### config.mk
export PLATFORM = ihp-sg13g2
export DESIGN_NAME = rf_writeback
export DESIGN_NICKNAME = d
export VERILOG_FILES = /design/src/rtl/rf_writeback.sv
export SDC_FILE = /design/constraint.sdc
export NUM_CORES = 1
export LEC_CHECK = 0
export BUFFER_PORTS_ARGS = -buffer_cell sg13g2_buf_2
export CORE_AREA = 22 22 294 189
export CTS_CLUSTER_SIZE = 8
export DETAILED_ROUTE_END_ITERATION = 16
export DIE_AREA = 0 0 316 211
export HOLD_SLACK_MARGIN = 0.06
export MAX_ROUTING_LAYER = Metal4
export PLACE_DENSITY = 0.75
export RECOVER_POWER = 50
export SLEW_MARGIN = 20
export SYNTH_ARGS = -nofsm -noshare
export SYNTH_HDL_FRONTEND = slang
export SYNTH_SLANG_ARGS = --single-unit
### constraint.sdc
create_clock -name clk -period 1.2 [get_ports clk]
set_input_delay 0.06 -clock clk [delete_from_list [all_inputs] [get_ports clk]]
set_output_delay 0.06 -clock clk [all_outputs]
set_load 0.01 [all_outputs]
### src/rtl/rf_writeback.sv
// Register-file write port arbiter: merges the ALU stream with a FIFO of
// slow-unit results and publishes which registers still have queued writes.
module rf_writeback #(
  parameter int DEPTH        = 4,
  parameter int STARVE_LIMIT = 3
) (
  input  logic        clk,
  input  logic        reset,
  input  logic        alu_valid,
  input  logic [4:0]  alu_rd,
  input  logic [31:0] alu_data,
  output logic        alu_stall,
  input  logic        slow_valid,
  output logic        slow_ready,
  input  logic [4:0]  slow_rd,
  input  logic [31:0] slow_data,
  output logic        rf_we,
  output logic [4:0]  rf_rw,
  output logic [31:0] rf_w,
  output logic [31:0] pending
);

  localparam int AW = (DEPTH > 1) ? $clog2(DEPTH) : 1;
  localparam int CW = AW + 1;

  logic [4:0]    rd_q  [DEPTH];
  logic [31:0]   dat_q [DEPTH];
  logic [AW-1:0] wptr_q, rptr_q;
  logic [CW-1:0] cnt_q, cnt_d;
  logic [3:0]    starve_q, starve_d;
  logic          we_q, we_d;
  logic [4:0]    rw_q, rw_d;
  logic [31:0]   w_q, w_d;

  logic full, nonempty, push, pop, alu_win;
  logic [31:0] pend_c;

  assign full       = (cnt_q == CW'(DEPTH));
  assign nonempty   = (cnt_q != '0);
  assign slow_ready = !full;
  // r0 writes complete the handshake but are dropped
  assign push       = slow_valid && slow_ready && (slow_rd != 5'd0);
  assign alu_stall  = alu_valid && nonempty &&
                      (starve_q == 4'(STARVE_LIMIT));
  assign alu_win    = alu_valid && !alu_stall;

  always_comb begin
    pop  = 1'b0;
    we_d = 1'b0;
    rw_d = rw_q;
    w_d  = w_q;
    if (alu_win) begin
      we_d = (alu_rd != 5'd0);
      rw_d = alu_rd;
      w_d  = alu_data;
    end else if (nonempty) begin
      pop  = 1'b1;
      we_d = 1'b1;
      rw_d = rd_q[rptr_q];
      w_d  = dat_q[rptr_q];
    end
  end

  always_comb begin
    cnt_d    = cnt_q + CW'(push) - CW'(pop);
    starve_d = starve_q;
    if (!nonempty || pop)
      starve_d = 4'd0;
    else if (alu_win && starve_q != 4'(STARVE_LIMIT))
      starve_d = starve_q + 4'd1;
  end

  // Entry i is live when its distance from the read pointer is below count
  always_comb begin
    logic [AW-1:0] off;
    pend_c = '0;
    for (int i = 0; i < DEPTH; i++) begin
      off = AW'(i) - rptr_q;
      if ({1'b0, off} < cnt_q)
        pend_c[rd_q[i]] = 1'b1;
    end
  end

  always_ff @(posedge clk) begin
    if (push) begin
      rd_q[wptr_q]  <= slow_rd;
      dat_q[wptr_q] <= slow_data;
    end
  end

  always_ff @(posedge clk or posedge reset) begin
    if (reset) begin
      wptr_q   <= '0;
      rptr_q   <= '0;
      cnt_q    <= '0;
      starve_q <= '0;
      we_q     <= 1'b0;
      rw_q     <= '0;
      w_q      <= '0;
    end else begin
      if (push) wptr_q <= wptr_q + AW'(1);
      if (pop)  rptr_q <= rptr_q + AW'(1);
      cnt_q    <= cnt_d;
      starve_q <= starve_d;
      we_q     <= we_d;
      rw_q     <= rw_d;
      w_q      <= w_d;
    end
  end

  assign rf_we   = we_q;
  assign rf_rw   = rw_q;
  assign rf_w    = w_q;
  assign pending = pend_c;

endmodule

-- Yosys cells after proc, flatten, opt, wreduce, memory -nomap -nowiden
Memory sizes are Yosys's and may differ from the RTL's.
Cells that the tools add are included.
Widths: inputs -> output; s select.
- $add $sub $neg: 9
- $lt $le $gt $ge: 12
- eq/ne operators: 3
- muxes and demuxes: 23
- bitwise logic cells: 3
- reductions and logical operators: 19
- operators with widths (kind ; count):
    $mux 32 ; 6
    $or 32x32->32 ; 3
    $lt 5x6->1 const B ; 4
    $demux 1 s5 ; 4
    $ge 5x1->1 const B ; 4
    $lt 2x3->1 ; 4
    $logic_and 1x1->1 ; 10
    $mux 5 ; 2
    $reduce_bool 5->1 ; 2
    $mux 1 ; 9
    $mux 4 ; 2
    $add 2x1->2 const B ; 2
    $add 4x1->4 const B ; 1
    $eq 4x2->1 const B ; 1
    $ne 4x2->1 const B ; 1
    $reduce_bool 2->1 ; 2
    $sub 1x2->2 const A ; 2
    $sub 2x2->2 const A ; 2
    $add 3x1->3 ; 1
    $eq 3x3->1 const B ; 1
    $logic_not 1->1 ; 3
    $reduce_bool 3->1 ; 1
    $sub 3x1->3 ; 1
    $logic_or 1x1->1 ; 1
- flip-flop bits (word level): 49
- bits in writable memories: 148
- output and inout bits: 72
- memories kept: 2
- memories (memory ; depth ; bits a word ; read ports ; clocked after Yosys merged registers in ; wr ports ; RTL line ; RTL):
    dat_q ; 4 ; 32 ; 1 ; 0 ; 1 ; 27 ; logic [31:0] dat_q [DEPTH];
    rd_q ; 4 ; 5 ; 5 ; 0 ; 1 ; 26 ; logic [4:0] rd_q [DEPTH];

-- Depth between registers and ports, before layout
Gate-level depths: netlist of the first run.
- word-level depth: 11
- depth in mapped cells: 9
- depth with buffers taken out: 5

-- Worst setup path before layout of the first run
Ideal clock, no wire load.
- path kind: reg2reg
- from: reg cnt_q[1]
- to: reg w_q[10], in the netlist rf_w[10]
- library setup time: 122 ps
- arrival time: 1098 ps
- setup slack: -19 ps
- stages on the path, launching flop included: 9
- path buffers: 3
- path through: dfrbpq_1 buf_16 nor3_2 nor4_2 nand2b_1 buf_8 buf_16 mux2_1 mux2_1
- cells in the longest elaborated chain, start to end: 6
- RTL lines (element ; RTL line ; RTL):
    start, declared ; 29 ; logic [CW-1:0] cnt_q, cnt_d;
    start signal, assigned ; 103 ; cnt_q <= cnt_d;
    $reduce_bool 3->1 (*) ; 39 ; assign nonempty = (cnt_q != '0);
    $logic_and 1x1->1 (2 in series) ; 43 ; assign alu_stall = alu_valid && nonempty &&
    $logic_not 1->1 ; 45 ; assign alu_win = alu_valid && !alu_stall;
    $logic_and 1x1->1 ; 45 ;
    $mux 32 / $reduce_bool 2->1 (equally long branches) ; -- ;
    end signal, assigned ; 107 ; w_q <= w_d;
    end, declared ; 33 ; logic [31:0] w_q, w_d;
Every way passes the cells marked *; elsewhere a longest branch is shown, timed or not.
A chain may end at the register's enable or synchronous reset.

-- Worst setup path in the final report of the first run
- from: reg rptr_q[1]
- to: out pending[15]
- cells in the longest elaborated chain, start to end: 9
- RTL lines (element ; RTL line ; RTL):
    start, declared ; 28 ; logic [AW-1:0] wptr_q, rptr_q;
    start signal, assigned ; 102 ; if (pop) rptr_q <= rptr_q + AW'(1);
    $sub 1x2->2 ; 78 ; off = AW'(i) - rptr_q;
    $lt 2x3->1 ; 79 ; if ({1'b0, off} < cnt_q)
    $mux 32 ; 79 ;
    $or 32x32->32 (no source line) ; -- ;
    $mux 32 ; 79 ;
    $or 32x32->32 (no source line) ; -- ;
    $mux 32 ; 79 ;
    $or 32x32->32 (no source line) ; -- ;
    $mux 32 (*) ; 79 ;
    end, declared ; 20 ; output logic [31:0] pending
Marks and branches as above.

==> results of run 1 <==
-- worst max-delay path: cells and delay by family (launching register included) --
family / cells / cell delay [ns]
DFF: 1 / 0.20
and+or+nand+nor: 3 / 0.33
buffers and inverters: 4 / 0.43
AOI/OAI and AO/OA: 2 / 0.20
-- where the power goes --
part           internal (mW)  switching (mW)  total [mW]
logic                   7.89            5.65        13.5
registers               13.4            1.50        14.9
clock network           3.97            2.04        6.01
total                   25.3            9.19        34.5
-- path summary, 6_finish.rpt --
| check | to | slack, ns | depth (start not counted) |
|---|---|---|---|
| min | rf_w[15] | 0.07 | 2 |
| max | pending[15] | -0.41 | 9 |
| min reg2reg | dat_q[0][12] | 0.32 | 1 |
| max in group asynchronous | wptr_q[0] | 0.54 | 4 |
| max reg2reg | dat_q[1][28] | -0.14 | 9 |
| min in group clk | wptr_q[0] | 0.21 | 7 |
-- registers in the layout (all words and copies together), names as in the netlist --
name / cells
cnt_q: 3
dat_q: 128
rd_q: 20
rf_rw: 5
rf_w: 32
rf_we: 1
rptr_q: 2
starve_q: 4
wptr_q: 2
-- layout by cell type (no fill, tap or decap), types with 18 or more instances in the layout --
master         instances
a22oi_1               40
buf_1                 85
buf_16                42
buf_2                176
buf_8                 81
dfrbpq_1             192
dlygate4sd3_1         76
inv_1                 18
mux2_1               188
mux4_1                37
nand2_1               40
nand3_1               37
nand4_1               41
nor2_1                22
or4_1                 30
tiehi                148
-- per-layer routing --
| layer | global-route usage (%) | up-vias | part of all wire [%] |
|---|---|---|---|
| Metal3 | 15.45 | 322 | 48 |
| Metal4 | 0.05773 | 0 | 3.5 |
| Metal5 | - | - | 0 |
| Metal1 | - | 4284 | - |
| Metal2 | 19.53 | 3906 | 49 |
-- what timing repair did --
item / 4_1_cts / 5_1_grt
hold endpoints to repair: 189 / 0
hold buffers: 76 / 0
setup buffers: 21 / 23
endpoints found under the setup margin: 202 / 224
pin swaps: 20 / 42
gates resized for setup: 61 / 53
-- stage by stage --
stage | total power [mW] | hold WS (ns) | instance area (sq um) | TNS [ns] | util, %
detailed placement | 26.60 | 0.2649 | 22540 | -6.654 | 49.88
finish | 34.47 | 0.06685 | 26520 | -27.62 | 58.70
CTS | 33.53 | 0.09075 | 26020 | -25.58 | 57.58
global route | 35.86 | 0.09317 | 26520 | -45.96 | 58.70
global placement | 26.20 | 0.2601 | 22540 | -1.587 | 49.88
floorplan | 22.70 | 0.1912 | 20330 | 0 | -
-- final cells by class --
class	count	area [sq um]	share of cell area, %
sequential	197	9660	36.42
multi-input combinational	559	8319	31.37
timing repair buffer	417	5853	22.07
clock buffer	49	1504	5.671
tie	148	1074	4.050
inverter	15	85.28	0.3215
clock inverter	5	27.22	0.1026
-- logic make-up (layout without fill, tap and decap cells) --
logic type | Yosys count | in the layout | share of synthesized area [%]
and+or+nand+nor | 258 | 258 | 13.23
muxes | 229 | 229 | 25.44
DFF | 197 | 197 | 50.10
buffers and inverters | 105 | 486 | 7.027
AOI/OAI and AO/OA | 63 | 63 | 3.487
xor gates and xnor gates | 9 | 9 | 0.6782
other | 1 | 148 | 0.03768
==> reports/metrics.yaml, run 1 <==
ys_seq_area_share_pct: 50.10
cts.clk_slew.worst_paths_ns: 0.03
worstHoldPathType: "in2async"
grt_max_degree: 17
ys_ff_latch: 197
die_area_sq_um: 66680
vias: 8512
grt_pass1_vias: 9015
drv_fanout: 1
fp.dieH_um: 211
power_density_nw_per_um2: 1300
cts-buffers-inserted: 49
peakVddDrop_uv: 19560
placedCellCount: 1226
crit_top_cell: "buf_2"
synth_area_leaders: "dfrbpq_1 50%, mux2_1 18%, mux4_1 7.3%"
dr_wl_metal4_um: 1588
period_minus_slack_ns: 1.607
antenna_found_initial: 0
cp-start-kind: "flop"
r2r-start: "cnt_q[1]"
clockBufferDepth: 3
wl_per_cell_um: 32.73
path_cells: "buf_8 > o21ai_1 > a221oi_1 > buf_2 > or2_2 > buf_4 > nand4_1 > nand3_1 > buf_2"
critPathRequiredTime_ns: 1.14
gp_congestion: 0.6886
critPathLaunch: "rptr_q[1]"
num_antenna_cells: 0
drtAntennaViolNets: 0
dr.first_iter.drc_count: 545
yosysTopAreaCellShare_pct: 50.10
slew_viol_final: 0
ys_top_cells_by_count: "197 x dfrbpq_1, 188 x mux2_1, 44 x nand2_1, 41 x nand4_1, 40 x a22oi_1"
rsz0062_at_grt: "yes"
crit_path_max_incr_delay_ns: 0.20
n_fill_cell: 2174
avgViaCountPerCell: 6.124
fmax_mhz: 622.5
synth_ff_type: "dfrbpq_1"
drc_errors: 0
nNetsFinal: 1465
io_pins: 150
setup_viol: 213
fin_skew_ns: 0.008042
nWellTaps: 0
port_buffers: 149
critPathArrivalTime_ns: 1.55
synthDistinctLibCells: 40
fin_cells: 1390
crit_fanout: 8
dr.pass1.iters: 5
areaGrowthSynthToFinish_pct: 37.68
ys_warn_count: 1
setup_slack_ns: -0.4065
cts_root_buf: "buf_8"
worst_pin_slew_ns: 0.3734
slew_headroom_pct: 85.11
pre_cts_ws_ns: -0.08804
routed-wl-metal3_um: 21690
fin_crit_sh_pct: 133.9
criticalPathCategory: "reg2out"
place_hpwl_um: 34010
syn_inst: 862
rows: 44
synth_area_sq_um: 19260
wl_um: 45490
violations: "fanout limit, setup timing"
avgSynthCellArea_sq_um: 22.35
maxCapViolCount: 0
slowest_stage: "dfrbpq_2"
cts_tree: "built"
start_util_pct: 42.63
hold_viol: 0
core_sq_um: 45190
synth_most_common_cell: "dfrbpq_1"
crit_path_end_kind: "output port"
grt_pass1_wl_um: 66950
cts_sinks: 197
h-tree-depth: 5
drive_gt1_share_pct: 24.89
grt_use_total_pct: 11.98
metal2_length_um: 22220
synth_top_cell_by_area: "dfrbpq_1"
p_leak_nw: 1427
die_w_um: 316
outcome: "finished, violations left"
grt_overflow: 0
clk_latency_ns: 0.38
Power figures use the tool's default switching activity.
==> run 2: changes to the inputs <==
Settings changed: CTS_BUF_LIST set to sg13g2_buf_16, SKIP_CTS_REPAIR_TIMING set to 1.
==> reports/metrics.yaml, run 2 (same netlist as run 1, synthesis figures left out) <==
final_common_cell: "dfrbpq_1"
fin_crit_sh_pct: 126.7  # -7.2 points
pwr-share-comb_pct: 35.8  # -3.5 points
largest_reg_flops: 128  # unchanged
hold_viol: 0  # unchanged
setup_slack_ns: -0.3207  # +0.08581 ns
peakVddDrop_uv: 25840  # +32%
start_util_pct: 42.63  # unchanged
nNetsFinal: 1439  # -1.8%
core_sq_um: 45190  # unchanged
fmax_mhz: 657.6  # +5.6%
die_w_um: 316  # unchanged
wl_um: 45140  # -0.77%
clockBufferDepth: 3  # unchanged
critPathArrivalTime_ns: 1.46  # -0.09 ns
fp.dieH_um: 211  # unchanged
netSwitchingPower_mw: 9.408  # +2.4%
critPathRequiredTime_ns: 1.14  # about the same
place_hpwl_um: 34010  # unchanged
hold-worst-slack_ns: 0.07023  # +0.003379 ns
grt_pass1_wl_um: 63940  # -4.5%
dr.pass1.iters: 5  # unchanged
final_cell_mix: "190 x dfrbpq_1, 188 x mux2_1, 166 x buf_2, 148 x tiehi, 92 x buf_1"
worst_pin_slew_ns: 0.3802  # +0.006857 ns
holdPathStages: 3
grt_max_degree: 17  # unchanged
drv_fanout: 1  # unchanged
p_seq_share_pct: 41.3  # -2.0 points
finalInstanceArea_sq_um: 26650  # +0.47%
rows: 44  # unchanged
grt_use_total_pct: 11.47  # -0.51 points
grt_overflow: 0  # unchanged
drtAntennaViolNets: 0  # unchanged
path_cells: "buf_8 > o21ai_1 > a221oi_1 > nor2_2 > buf_8 > or4_1 > nand4_1 > buf_2"
vias: 8395  # -1.4%
cts_root_buf: "buf_16"
r2r-end: "dat_q[1][28]"
pwr-share-clk_pct: 22.9  # +5.5 points
gp_congestion: 0.6886  # unchanged
maxCapViolCount: 0  # unchanged
hold_path_end: "rd_q[1][2]"
regToRegSetupSlack_ns: -0.15  # about the same
slew_headroom_pct: 84.84  # -0.27 points
h-tree-depth: 5  # unchanged
nWellTaps: 0  # unchanged
dr.first_iter.drc_count: 486  # -11%
grt_pass1_vias: 8551  # -5.1%
dpl_cell_area_sq_um: 22540  # unchanged
reg2regPathDepth: 9  # unchanged
cts.clk_slew.worst_paths_ns: 0.02  # about the same
criticalPathCategory: "reg2out"
outcome: "finished, violations left"
crit_top_cell: "buf_8"
wl_per_cell_um: 33.10  # +1.1%
crit_path_end_kind: "output port"
cts_tree: "built"
clk_latency_ns: 0.29  # -0.09 ns
crit_fanout: 8  # unchanged
crit_path_max_incr_delay_ns: 0.23  # +0.03 ns
r2r-start: "cnt_q[0]"
period_minus_slack_ns: 1.521  # -0.08581 ns
hp-start: "slow_rd[2]"
port_buffers: 149  # unchanged
drc_errors: 0  # unchanged
netSwitchingFraction_pct: 25.98  # -0.67 points
num_antenna_cells: 0  # unchanged
drive_gt1_share_pct: 23.97  # -0.92 points
cts-buffers-inserted: 49  # unchanged
pre_cts_ws_ns: -0.08804  # unchanged
setup_viol: 186  # -13%
p_leak_nw: 1429  # +0.17%
rsz0062_at_grt: "yes"
path_delay_family: "simple AND/OR/NAND/NOR gates"
path_buf_inv: 3  # -1
cp-start-kind: "flop"
top_register: "dat_q"
io_pins: 150  # unchanged
power_density_nw_per_um2: 1359  # +4.6%
areaGrowthSynthToFinish_pct: 38.33
fin_skew_ns: 0.007655  # -0.0003870 ns
internal_power_mw: 26.80  # +6.0%
antenna_found_initial: 0  # unchanged
slowest_stage: "a221oi_1"
die_area_sq_um: 66680  # unchanged
slew_viol_final: 0  # unchanged
violations: "fanout limit, setup timing"
finalSetupTns_ns: -25.93  # +1.691 ns
n_fill_cell: 2158  # -0.74%
worstHoldPathType: "in2reg"
avgViaCountPerCell: 6.155  # +0.51%
cts_sinks: 197  # unchanged
## run 2: changes by cell type in the layout (fill, tap and decap cells not counted), moves of 2 or more
cell / previous run / this run
dfrbpq_1: 192 / 190
buf_8: 81 / 45
buf_16: 42 / 70
dlygate4sd3_1: 76 / 60
buf_1: 85 / 92
buf_2: 176 / 166
dfrbpq_2: 5 / 7
## run 2: how the worst max path moves through the flow
stage	from	slack, ns	endpoint	cells past startpoint
5_1_grt	rptr_q[0]	-0.45	pending[20]	10
4_1_cts	cnt_q[1]	-0.39	pending[19]	8
3_3_place_gp	cnt_q[1]	-0.07	pending[16]	8
2_1_floorplan	cnt_q[1]	0.004	dat_q[1][10]	8
6_report	rptr_q[1]	-0.32	pending[16]	8
3_5_place_dp	cnt_q[1]	-0.09	dat_q[2][22]	7
## run 2: worst register-to-register path, stage by stage (launching register included)
cell and delay, ns:
dfrbpq_2 0.19, buf_1 0.07, nor2_2 0.05, a221oi_1 0.22, buf_1 0.12, nor2b_2 0.13, nand2_2 0.10, buf_8 0.13
buf_8 0.09, mux2_1 0.14
## run 2: layout make-up
type,count,area [sq um],share of cell area [%]
tie,148,1074,4.031
sequential,197,9663,36.27
inverter,15,83.46,0.3132
clock buffer,49,2223,8.341
multi-input combinational,559,8306,31.17
clock inverter,5,27.22,0.1021
timing repair buffer,391,5269,19.77
## run 2: through the flow
| stage | instances | utilization (%) | total power, mW |
|---|---|---|---|
| global placement | 1226 | 49.88 | 26.20 |
| CTS | 1280 | 54.85 | 35.02 |
| detailed placement | 1226 | 49.88 | 26.60 |
| finish | 1364 | 58.97 | 36.21 |
| floorplan | 1009 | - | 22.70 |
| global route | 1364 | 58.97 | 37.60 |
## run 2: power groups by stage
stage                     logic, mW  registers, mW  clock network (mW)
after floorplan                8.39           14.3                   0
after global placement         11.4           14.8                   0
after detailed placement       11.7           14.9                   0
after CTS                      11.8           14.9                8.36
after global routing           13.8           15.2                8.63
final                          13.0           15.0                8.30
## run 2: metal layers
layer | GRT usage [%] | wire length, um | vias to the layer above
Metal1 | - | - | 4245
Metal2 | 18.20 | 22360 | 3860
Metal3 | 15.22 | 21340 | 290
Metal4 | 0.01924 | 1437 | 0
Metal5 | - | 0 | -
